**config.mk**
```make
export PLATFORM = ihp-sg13g2
export DESIGN_NAME = reflet_int_source
export DESIGN_NICKNAME = d
export VERILOG_FILES = /design/src/rtl/reflet_int_source_pkg.sv /design/src/rtl/reflet_sync_edge.sv /design/src/rtl/reflet_int_source.sv
export SDC_FILE = /design/constraint.sdc
export NUM_CORES = 1
export LEC_CHECK = 0
export BUFFER_PORTS_ARGS = -buffer_cell sg13g2_buf_2
export CELL_PAD_IN_SITES_DETAIL_PLACEMENT = 0
export CELL_PAD_IN_SITES_GLOBAL_PLACEMENT = 1
export CORE_MARGIN = 25
export CORE_UTILIZATION = 50
export DETAILED_ROUTE_END_ITERATION = 10
export PLACE_DENSITY = 0.95
export SYNTH_ARGS = -nofsm -noshare
export SYNTH_HDL_FRONTEND = slang
export SYNTH_SLANG_ARGS = --single-unit
export TNS_END_PERCENT = 5
```
**constraint.sdc**
```tcl
create_clock -name clk -period 3.1 [get_ports clk]
set_input_delay 0.155 -clock clk [delete_from_list [all_inputs] [get_ports clk]]
set_output_delay 0.155 -clock clk [all_outputs]
set_load 0.01 [all_outputs]
```
**src/rtl/reflet_int_source_pkg.sv**
```systemverilog
// Shared register-offset definitions and routing helpers for the interrupt source block.
package reflet_int_source_pkg;

  typedef enum logic [2:0] {
    REG_PENDING = 3'd0,
    REG_ENABLE  = 3'd1,
    REG_MAP     = 3'd2,
    REG_MODE    = 3'd3,
    REG_RAW     = 3'd4
  } reg_sel_e;

  localparam int NUM_REGS = 5;

  // Default routing spreads sources round-robin across the four CPU lines.
  function automatic logic [1:0] default_line(input int src_idx);
    return 2'(src_idx % 4);
  endfunction

endpackage

```
**src/rtl/reflet_sync_edge.sv**
```systemverilog
// One-bit 2-flop synchronizer with a history flop; reports synchronized level and rising edge.
module reflet_sync_edge (
  input  logic clk,
  input  logic reset,
  input  logic enable,
  input  logic din,
  output logic level,
  output logic rise
);

  logic s1_q, s1_d;
  logic s2_q, s2_d;
  logic s3_q, s3_d;

  always_comb begin
    s1_d = s1_q;
    s2_d = s2_q;
    s3_d = s3_q;
    if (enable) begin
      s1_d = din;
      s2_d = s1_q;
      s3_d = s2_q;
    end
  end

  always_ff @(posedge clk or negedge reset) begin
    if (!reset) begin
      s1_q <= 1'b0;
      s2_q <= 1'b0;
      s3_q <= 1'b0;
    end else begin
      s1_q <= s1_d;
      s2_q <= s2_d;
      s3_q <= s3_d;
    end
  end

  assign level = s2_q;
  assign rise  = s2_q & ~s3_q;

endmodule

```
**src/rtl/reflet_int_source.sv**
```systemverilog
// Interrupt source block: synchronizes peripheral events, latches them as pending and
// routes enabled pending sources onto the CPU's four ext_int lines through a programmable map.
module reflet_int_source
  import reflet_int_source_pkg::*;
#(
  parameter int                    wordsize  = 16,
  parameter logic [wordsize-1:0]   base_addr = 16'hFF00,
  parameter int                    nsources  = 8
) (
  input  logic                clk,
  input  logic                reset,
  input  logic                enable,
  input  logic [nsources-1:0] src,
  input  logic [wordsize-1:0] addr,
  input  logic [wordsize-1:0] data_in,
  input  logic                write_en,
  output logic [wordsize-1:0] data_out,
  output logic [3:0]          ext_int
);

  function automatic logic [2*nsources-1:0] map_default();
    logic [2*nsources-1:0] m;
    m = '0;
    for (int i = 0; i < nsources; i++) m[2*i +: 2] = default_line(i);
    return m;
  endfunction

  localparam logic [2*nsources-1:0] MAP_RST = map_default();

  logic [nsources-1:0]   level, rise, set_ev, clr;
  logic [nsources-1:0]   pend_q, pend_d, en_q, en_d, mode_q, mode_d;
  logic [2*nsources-1:0] map_q, map_d;
  logic [3:0]            ext_q, ext_d;
  logic [wordsize-1:0]   offset;
  logic                  in_range, wr;

  for (genvar g = 0; g < nsources; g++) begin : g_sync
    reflet_sync_edge u_sync (
      .clk    (clk),
      .reset  (reset),
      .enable (enable),
      .din    (src[g]),
      .level  (level[g]),
      .rise   (rise[g])
    );
  end

  assign offset   = addr - base_addr;
  assign in_range = (addr >= base_addr) && (offset < wordsize'(NUM_REGS));
  assign wr       = write_en & in_range & enable;
  assign set_ev   = (mode_q & level) | (~mode_q & rise);

  always_comb begin
    en_d   = en_q;
    map_d  = map_q;
    mode_d = mode_q;
    clr    = '0;
    if (wr) begin
      case (offset[2:0])
        REG_PENDING: clr    = data_in[nsources-1:0];
        REG_ENABLE:  en_d   = data_in[nsources-1:0];
        REG_MAP:     map_d  = data_in[2*nsources-1:0];
        REG_MODE:    mode_d = data_in[nsources-1:0];
        default:     ;
      endcase
    end
    // A new event wins over a simultaneous software clear.
    pend_d = enable ? ((pend_q & ~clr) | set_ev) : pend_q;
  end

  always_comb begin
    ext_d = ext_q;
    if (enable) begin
      ext_d = '0;
      for (int i = 0; i < nsources; i++) begin
        for (int k = 0; k < 4; k++) begin
          if (map_q[2*i +: 2] == 2'(k)) ext_d[k] = ext_d[k] | (pend_q[i] & en_q[i]);
        end
      end
    end
  end

  always_ff @(posedge clk or negedge reset) begin
    if (!reset) begin
      pend_q <= '0;
      en_q   <= '0;
      map_q  <= MAP_RST;
      mode_q <= '0;
      ext_q  <= '0;
    end else begin
      pend_q <= pend_d;
      en_q   <= en_d;
      map_q  <= map_d;
      mode_q <= mode_d;
      ext_q  <= ext_d;
    end
  end

  // Off-range addresses read 0 so several peripherals' buses can be ORed.
  always_comb begin
    data_out = '0;
    if (in_range) begin
      case (offset[2:0])
        REG_PENDING: data_out[nsources-1:0]   = pend_q;
        REG_ENABLE:  data_out[nsources-1:0]   = en_q;
        REG_MAP:     data_out[2*nsources-1:0] = map_q;
        REG_MODE:    data_out[nsources-1:0]   = mode_q;
        REG_RAW:     data_out[nsources-1:0]   = level;
        default:     data_out = '0;
      endcase
    end
  end

  assign ext_int = ext_q;

endmodule

```
==> results of run 1 <==
[Yosys cell counts]
cell | instances | area (sq um)
sg13g2_a21oi_1 | 16 | 145
sg13g2_nor2_1 | 18 | 131
sg13g2_a22oi_1 | 17 | 184
sg13g2_buf_4 | 2 | 29.0
sg13g2_buf_1 | 11 | 79.8
sg13g2_buf_8 | 2 | 47.2
sg13g2_nor2b_1 | 19 | 172
sg13g2_a21o_1 | 8 | 102
sg13g2_mux4_1 | 6 | 229
sg13g2_nand3b_1 | 1 | 12.7
sg13g2_inv_1 | 22 | 120
sg13g2_nand2b_1 | 10 | 90.7
sg13g2_mux2_1 | 61 | 1110
sg13g2_o21ai_1 | 3 | 27.2
sg13g2_nand3_1 | 6 | 54.4
sg13g2_dfrbpq_1 | 68 | 3330
sg13g2_nand4_1 | 17 | 185
sg13g2_nand2_1 | 11 | 79.8
sg13g2_and3_1 | 3 | 38.1
sg13g2_nor3_1 | 2 | 18.1
sg13g2_and4_1 | 3 | 43.5
sg13g2_and2_1 | 17 | 154
sg13g2_nor4_2 | 2 | 43.5
[layout make-up]
class / count / area [sq um]
clock buffers: 17 / 392
clock inverters: 12 / 65.3
repair buffers: 100 / 940
fillers: 617 / 4700
inverters: 22 / 120
flip-flops and latches: 68 / 3330
multi-input cells: 220 / 2820
[stage by stage]
| step | utilization | setup slack, ns | cells | total power (W) | instance area, sq um |
|---|---|---|---|---|---|
| after floorplan | - | 1.90 | 325 | 0.00131 | 6420 |
| after global placement | 0.568 | 1.45 | 399 | 0.00136 | 7030 |
| after detailed placement | 0.568 | 1.34 | 399 | 0.00136 | 7030 |
| after CTS | 0.615 | 1.46 | 435 | 0.00202 | 7600 |
| after global routing | 0.620 | 1.32 | 439 | 0.00208 | 7670 |
| final | 0.620 | 1.47 | 439 | 0.00202 | 7670 |
[state kept, by name, indices dropped and copies added (netlist names)]
| register | cells |
|---|---|
| map_q | 16 |
| en_q | 8 |
| g_sync.u_sync.level | 8 |
| g_sync.u_sync.s1_q | 8 |
| g_sync.u_sync.s3_q | 8 |
| mode_q | 8 |
| pend_q | 8 |
| ext_int | 4 |
[cells by family (layout without fill, tap and decap cells)]
logic type / Yosys count / count (layout)
AND/OR/NAND/NOR: 109 / 109
buffers and inverters: 37 / 151
flip-flops: 68 / 68
multiplexers: 67 / 67
AO/OA/AOI/OAI: 44 / 44
[worst reg2reg max path, stage by stage (launching register included)]
cell	delay (ns)
sg13g2_dfrbpq_1	0.21
sg13g2_and2_1	0.14
sg13g2_a22oi_1	0.12
sg13g2_nand4_1	0.20
sg13g2_mux2_1	0.15
[power by group through the flow]
stage	sequential, W	combinational [W]	clock (W)
2_1_floorplan	0.00124	0.0000649	0
4_1_cts	0.00124	0.000118	0.000662
3_5_place_dp	0.00125	0.000112	0
3_3_place_gp	0.00125	0.000108	0
6_report	0.00124	0.000120	0.000655
5_1_grt	0.00124	0.000132	0.000706
[metal layers]
metal | wire [microns] | part of all wire
Metal5 | 31 | 0.0023
Metal4 | 447 | 0.034
Metal3 | 5700 | 0.43
Metal2 | 7120 | 0.54
[what timing repair did]
action / 4_1_cts / 5_1_grt
endpoints found under the setup margin: 0 / 0
gates resized for setup: 0 / 0
hold buffers: 7 / 4
hold endpoints to repair: 8 / 4
setup buffers: 0 / 0
[worst max path at each step]
stage,slack (ns),from,to
finish,1.47,addr[14],data_out[1]
CTS,1.46,addr[14],data_out[0]
floorplan,1.90,addr[0],map_q[13]
global route,1.32,addr[14],data_out[6]
detailed placement,1.34,addr[2],en_q[4]
global placement,1.45,addr[2],mode_q[3]
==> flow_summary.ini, run 1 <==
[global_routing]
globalRouteOverflowTotal = 0
gr-usage-metal2 = 0.181
global_route.usage.metal3 = 0.109
metal4_track_demand_over_resource = 0
number_of_antenna_violations_at_the_first_check_in_global_routing = 0
gr-max-usage-layer = Metal2
vias_in_the_first_global_route = 2943
grt_pass1_wl_mm = 20.7
pin_count_of_the_biggest_net_entering_global_routing = 17
grt.total_usage = 0.0703

[timing]
skew_ns = 0.0132
timing.hold.ws_ns = 0.0232
max_slew.worst_pin.slew_ns = 0.619
fanout_violations = 1
fin_crit_ns = 1.63
setup_viol = 0
slew_violations = 0
post-route-period-util = 0.527
rsz_0062_raised_after_global_routing = false
hold_viol_final = 0
setup_tns_ns = 0
slew-limit-headroom = 0.753
fmaxAchievable_mhz = 612

[clock_tree]
clk_path_buf_depth = 2
worst_setup_hold_path_clk_slew_ns = 0.03
tritoncts_num_sinks = 68
ctsRootBufferMaster = sg13g2_buf_4
cts_max_level = 4
tritoncts_buffer_count = 17
worstSkewPairLatency_ns = 0.34
tritoncts = built

[synthesis]
syn-cell-area_sq_um = 6420
complex_gate_fraction_of_the_synthesized_area = 0.0714
postSynthNetCount = 369
synthDistinctLibCells = 23
post_synth_xor_area_fraction = 0
yosysSeqAreaShare = 0.519
post_synth.cell_area_avg_sq_um = 19.8
post_synth_mux_area_share = 0.208
synth_warnings = 1
post_synth_inst_count = 325
share_of_synthesized_cell_area_in_and_or_nand_and_nor_gates = 0.159
ys_ff_latch = 68
synth_comb_area_leader = multiplexers

[power_and_ir_drop]
power.density_nw_per_um2 = 263
power.internal_w = 0.00169
power.share.clock = 0.325
p_switching_w = 0.000327
pwr-share-comb = 0.060
cellLeakagePower_nw = 345
vdd.ir_drop.worst_mv = 3.24
netSwitchingFraction = 0.162
seq_power_share = 0.616

[finish]
insertedDiodeCount = 0
area.growth.synth_to_final_pct = 19.3
num-nets-final = 473
post_route_cells_drive_above_1_share = 0.187
most_frequent_cells_in_the_layout = sg13g2_dfrbpq_1 (68), sg13g2_buf_2 (63), sg13g2_mux2_1 (61), sg13g2_inv_1 (34), sg13g2_buf_1 (26)
layout.cells.most_common = sg13g2_dfrbpq_1

[drt]
avgViaCountPerCell = 6.31
via_count = 2769
drt-wirelength-per-cell_microns = 30.3
wirelength_mm = 13.3
drt_iter0_markers = 189
detail_route.drc_violations = 0
detail_route.first_pass.iterations = 4
ant_nets = 0

[critical_path]
reg2reg_depth = 4
crit_path_top_delay_cell = sg13g2_nand4_1
chain_of_cells_forming_the_critical_path = buf_2 > and4_1 > and4_1 > nand4_1 > a21oi_1 > buf_2
crit_fanout = 8
regToRegStartpoint = en_q[3]
timing_worst_setup_path_type = input pin to output pin
critical_path_buf_inv_count = 2
critical_path.startpoint_type = input pin
cp_data_arrival_time_ns = 1.48
worst-path-stages = 6
r2r-end = ext_int[3]
end_kind = output pin
critical_path_required_ns = 2.94
max_stage_delay_ns = 0.50
r2r_setup_slack_ns = 2.16
critPathTopFamily = simple AND/OR/NAND/NOR gates

[min_path]
worstHoldPathCells = 2
holdPathEnd = map_q[9]
min-delay-path-class = input pin to register
holdCritStartpoint = data_in[9]

[floorplanning]
pin_count = 64
start_util = 0.520
tap-cell-count = 0
die_span_in_x_microns = 163
floorplan.rows = 29
die-area_sq_um = 26700
core_sq_um = 12400
die_height_microns = 163

[placement]
dpl.hpwl_mm = 10.6
portBuffers = 63
gp_routability_congestion = 0.539

[flow_run]
drv_cap = 0

[run_status]
outcome = complete, but fails checks
violations = fanout limit
No activity file was read; power rests on OpenSTA's default activity.
==> inputs of run 2 (changes only) <==
CORE_UTILIZATION = 42   (was 50)
PLACE_DENSITY = 0.89   (was 0.95)
clock period = 1.3 ns   (was 3.1 ns; I/O delays follow)
==> run 2 against run 1 <==
The flow still finishes with violations (fanout limit). Critical path depth increased by 1. Routed wire length increased by 4.4%. Clock power increased by 140%. Clock-buffer cell count unchanged. Global-route usage decreased by 0.69 points. Setup slack got worse by 1.3 ns. Final area increased by 4.3%. Clock skew decreased by 0.0084 ns. Worst hold slack improved by 0.044 ns. Die area increased by 13%. First-iteration DRC count decreased by 23%. Non-clock buffer count increased by 27. Largest power group unchanged.
==> flow_summary.ini, run 2 (synthesis results as in run 1) <==
[finish]
layout.filler_cells = 809
most_frequent_cells_in_the_layout = sg13g2_buf_2 (70), sg13g2_dfrbpq_1 (68), sg13g2_mux2_1 (61), sg13g2_inv_1 (34), sg13g2_buf_1 (33)
post_route_cells_drive_above_1_share = 0.193
largest-register = map_q
seq_area_sq_um = 3330
layout.cells.most_common = sg13g2_buf_2
insertedDiodeCount = 0
multi_input_area_sq_um = 2820
num-nets-final = 500
post-route-util = 0.538
largest_register_ffs = 16
area.growth.synth_to_final_pct = 24.4

[clock_tree]
cts_max_level = 4
tritoncts_num_sinks = 68
worstSkewPairLatency_ns = 0.34
cts_setup_buffers = 0
clk_path_buf_depth = 2
ctsRootBufferMaster = sg13g2_buf_4
tritoncts_buffer_count = 17
tritoncts = built
worst_setup_hold_path_clk_slew_ns = 0.03

[floorplanning]
tap-cell-count = 0
pin_count = 64
start_util = 0.432
core_sq_um = 14900
die-area_sq_um = 30200
floorplan.rows = 32
die_span_in_x_microns = 174
die_height_microns = 174

[power_and_ir_drop]
cellLeakagePower_nw = 483
power.density_nw_per_um2 = 605
vdd.ir_drop.worst_mv = 5.68

[timing]
post-route-period-util = 0.907
setup_viol = 0
setup_tns_ns = 0
max_slew.worst_pin.slew_ns = 0.240
slew_violations = 0
final.setup.worst_slack_ns = 0.121
slew-limit-headroom = 0.904
fmaxAchievable_mhz = 848
fin_crit_ns = 1.18
rsz_0062_raised_after_global_routing = false
hold_viol_final = 0
skew_ns = 0.00484
fanout_violations = 1

[min_path]
min-delay-path-class = input pin to asynchronous set/reset pin

[critical_path]
r2r_setup_slack_ns = 0.43
crit_path_top_delay_cell = sg13g2_and4_2
end_kind = output pin
regToRegStartpoint = en_q[4]
chain_of_cells_forming_the_critical_path = buf_2 > and4_1 > and4_2 > nand4_1 > buf_2 > nor3_1 > buf_2
critical_path.startpoint_type = input pin
crit_fanout = 8
critical_path_required_ns = 1.24
critPathMostFrequentCell = sg13g2_buf_2
cp_data_arrival_time_ns = 1.11
timing_worst_setup_path_type = input pin to output pin
critPathLaunch = addr[13]
max_stage_delay_ns = 0.25
reg2reg_depth = 4
r2r-end = ext_int[3]

[global_routing]
grt.total_usage = 0.0634
vias_in_the_first_global_route = 3172
globalRouteOverflowTotal = 0
grt_pass1_wl_mm = 21.8
number_of_antenna_violations_at_the_first_check_in_global_routing = 0
pin_count_of_the_biggest_net_entering_global_routing = 17

[placement]
portBuffers = 63
gp_routability_congestion = 0.550
place_worst_setup_slack_ns = -0.0121
dpl.hpwl_mm = 10.7

[drt]
drt-wirelength-per-cell_microns = 29.8
drt_iter0_markers = 146
via_count = 2881
avgViaCountPerCell = 6.18
detail_route.drc_violations = 0
detail_route.first_pass.iterations = 4
wirelength_mm = 13.9
ant_nets = 0

[run_status]
violations = fanout limit
outcome = complete, but fails checks

[flow_run]
drv_cap = 0
-- run 2: cell types whose count changed in the layout (fill, tap and decap cells not counted) --
cell,delta
sg13g2_buf_1,+7
sg13g2_and4_1,-1
sg13g2_and4_2,+1
sg13g2_dlygate4sd3_1,+13
sg13g2_buf_2,+7
-- run 2: critical path: cells and delay by family --
| kind | cells | cell delay [ns] |
|---|---|---|
| buffers and inverters | 3 | 0.34 |
| and+or+nand+nor | 4 | 0.70 |
-- run 2: area by class of cell --
type,count,share of cell area
multi-input combinational,220,0.353
sequential,68,0.417
inverter,22,0.0150
timing repair buffer,127,0.158
clock inverter,12,0.00817
clock buffer,17,0.0490
-- run 2: how the worst max path moves through the flow --
stage / endpoint / depth (start not counted)
2_1_floorplan: map_q[13] / 5
3_3_place_gp: map_q[11] / 6
3_5_place_dp: map_q[11] / 6
4_1_cts: data_out[7] / 7
5_1_grt: data_out[7] / 7
6_report: data_out[7] / 7
-- run 2: routing by layer --
layer | up-vias | track usage | routed length, microns
Metal4 | 2 | 0.00102 | 249
Metal2 | 1345 | 0.153 | 7150
Metal5 | - | 0 | 4
Metal3 | 41 | 0.105 | 6480
Metal1 | 1493 | - | -
-- run 2: per-stage QoR --
stage                     cell area (sq um)  instances  hold WS (ns)  total power (W)
final                                  7990        466        0.0677          0.00484
after global placement                 7140        413         0.254          0.00325
after detailed placement               7140        413         0.257          0.00326
after global routing                   7990        466        0.0534          0.00500
after floorplan                        6420        325         0.162          0.00312
after CTS                              7990        466        0.0627          0.00486
-- run 2: report_power, final --
| part | switching (W) | internal [W] | total [W] |
|---|---|---|---|
| combinational | 0.000134 | 0.000187 | 0.000321 |
| clock | 0.000606 | 0.000955 | 0.00156 |
| sequential | 0.0000459 | 0.00291 | 0.00296 |
| total | 0.000785 | 0.00405 | 0.00484 |
-- run 2: repair_timing --
item | in CTS | in global routing
resized for setup | 0 | 2
hold endpoints to repair | 42 | 0
hold buffers | 24 | 0
endpoints found under the setup margin | 0 | 1
==> inputs of run 3 (changes only) <==
CORE_UTILIZATION = 50   (was 42)
PLACE_DENSITY = 0.95   (was 0.89)
clock period = 1.4 ns   (was 1.3 ns; I/O delays follow)
==> run 3 against run 2 <==
The run still ends with fanout limit unresolved. Final area unchanged. Worst hold slack better by 0.027 ns. Flip-flop and latch count unchanged. Register-to-register slack better by 0.04 ns. Largest power group unchanged.
==> flow_summary.ini, run 3 (synthesis results as in run 1) <==
[global_routing]
grt_pass1_wl_mm = 20.9
globalRouteOverflowTotal = 0
pin_count_of_the_biggest_net_entering_global_routing = 17
grt.total_usage = 0.0708
number_of_antenna_violations_at_the_first_check_in_global_routing = 0
vias_in_the_first_global_route = 3086

[placement]
placedCellCount = 409
dpl.hpwl_mm = 10.3
gp_routability_congestion = 0.535
portBuffers = 63
place_worst_setup_slack_ns = 0.171

[timing]
rsz_0062_raised_after_global_routing = false
setup_tns_ns = 0
setup_viol = 0
post-route-period-util = 0.870
final.setup.worst_slack_ns = 0.183
fanout_violations = 1
timing.hold.ws_ns = 0.0948
hold_viol_final = 0
fin_crit_ns = 1.22
fmaxAchievable_mhz = 821
slew-limit-headroom = 0.886
slew_violations = 0
skew_ns = 0.00473
max_slew.worst_pin.slew_ns = 0.286

[finish]
seq_area_sq_um = 3330
largest_register_ffs = 16
largest-register = map_q
instances_no_fill = 464
layout.filler_cells = 601
most_frequent_cells_in_the_layout = sg13g2_buf_2 (69), sg13g2_dfrbpq_1 (68), sg13g2_mux2_1 (61), sg13g2_inv_1 (34), sg13g2_buf_1 (30)
post_route_cells_drive_above_1_share = 0.190
num-nets-final = 498
area.growth.synth_to_final_pct = 24.4
multi_input_area_sq_um = 2820
layout.cells.most_common = sg13g2_buf_2
insertedDiodeCount = 0

[flow_run]
drv_cap = 0

[floorplanning]
die-area_sq_um = 26700
floorplan.rows = 29
pin_count = 64
core_sq_um = 12400
tap-cell-count = 0
start_util = 0.520
die_height_microns = 163
die_span_in_x_microns = 163

[critical_path]
crit_fanout = 6
critical_path_required_ns = 1.62
critical_path.startpoint_type = input pin
max_stage_delay_ns = 0.35
end_kind = register
timing_worst_setup_path_type = input pin to register
cp_data_arrival_time_ns = 1.43
crit_path_top_delay_cell = sg13g2_dlygate4sd3_1
chain_of_cells_forming_the_critical_path = dlygate4sd3_1 > buf_2 > nand3b_1 > nor4_2 > nand4_1 > buf_1 > mux2_1

[drt]
wirelength_mm = 13.4
drt_iter0_markers = 175
avgViaCountPerCell = 6.21
via_count = 2882
detail_route.drc_violations = 0
drt-wirelength-per-cell_microns = 28.9
detail_route.first_pass.iterations = 4
ant_nets = 0

[clock_tree]
clk_path_buf_depth = 2
cts.repair.resized = 0
tritoncts = built
worstSkewPairLatency_ns = 0.34
worst_setup_hold_path_clk_slew_ns = 0.03
cts_max_level = 4
tritoncts_num_sinks = 68
post_cts_hold_buffer_count = 26
cts_setup_buffers = 0
tritoncts_buffer_count = 17
ctsRootBufferMaster = sg13g2_buf_4

[run_status]
outcome = complete, but fails checks
violations = fanout limit

[power_and_ir_drop]
netSwitchingFraction = 0.161
p_total_w = 0.00449
seq_power_share = 0.612
power.internal_w = 0.00376
p_switching_w = 0.000724
vdd.ir_drop.worst_mv = 4.12
power.density_nw_per_um2 = 561
pwr-share-comb = 0.066
power.share.clock = 0.322
cellLeakagePower_nw = 330

[min_path]
min-delay-path-class = input pin to register
-- run 3: changes by cell type in the layout (fill, tap and decap cells not counted) --
cell / change
sg13g2_dlygate4sd3_1: +2
sg13g2_and4_1: +1
sg13g2_buf_2: -1
sg13g2_and4_2: -1
sg13g2_buf_1: -3
-- run 3: metal layers --
metal   share of wire  global-route usage  routed length (microns)
Metal2           0.53               0.178                     7110
Metal3           0.44               0.113                     5920
Metal4          0.024                   0                      318
Metal5         0.0029                   0                       39
-- run 3: worst paths after layout --
kind / startpoint / to / slack [ns] / cells past startpoint
worst max register to register: en_q[3] / ext_int[3] / 0.47 / 4
worst max-delay path: enable / en_q[6] / 0.18 / 7
max in group asynchronous: reset / mode_q[2] / 0.57 / 4
min in group asynchronous: reset / ext_int[1] / 0.32 / 2
worst min-delay path: addr[11] / map_q[1] / 0.09 / 4
worst min register to register: g_sync[7].u_sync.s3_q / g_sync[7].u_sync.s3_q / 0.31 / 2
-- run 3: stage by stage --
step,instance area (sq um),utilization
CTS,7990,0.647
floorplan,6420,-
global route,7990,0.647
finish,7990,0.647
global placement,7110,0.575
detailed placement,7110,0.575
-- run 3: final cells by class --
| cell class | count | area share |
|---|---|---|
| Clock buffer | 17 | 0.0490 |
| Multi-Input combinational cell | 220 | 0.352 |
| Inverter | 22 | 0.0150 |
| Timing Repair Buffer | 125 | 0.159 |
| Sequential cell | 68 | 0.417 |
| Clock inverter | 12 | 0.00817 |
-- run 3: power by group through the flow --
stage,sequential [W],clock (W),combinational (W)
global placement,0.00277,0,0.000245
CTS,0.00275,0.00147,0.000299
floorplan,0.00276,0,0.000144
detailed placement,0.00277,0,0.000253
finish,0.00275,0.00144,0.000298
global route,0.00276,0.00156,0.000325
-- run 3: worst max-delay path, delay by kind of cell --
kind | cells | cell delay, ns
buffers and inverters | 3 | 0.67
AND/OR/NAND/NOR | 3 | 0.52
multiplexers | 1 | 0.17
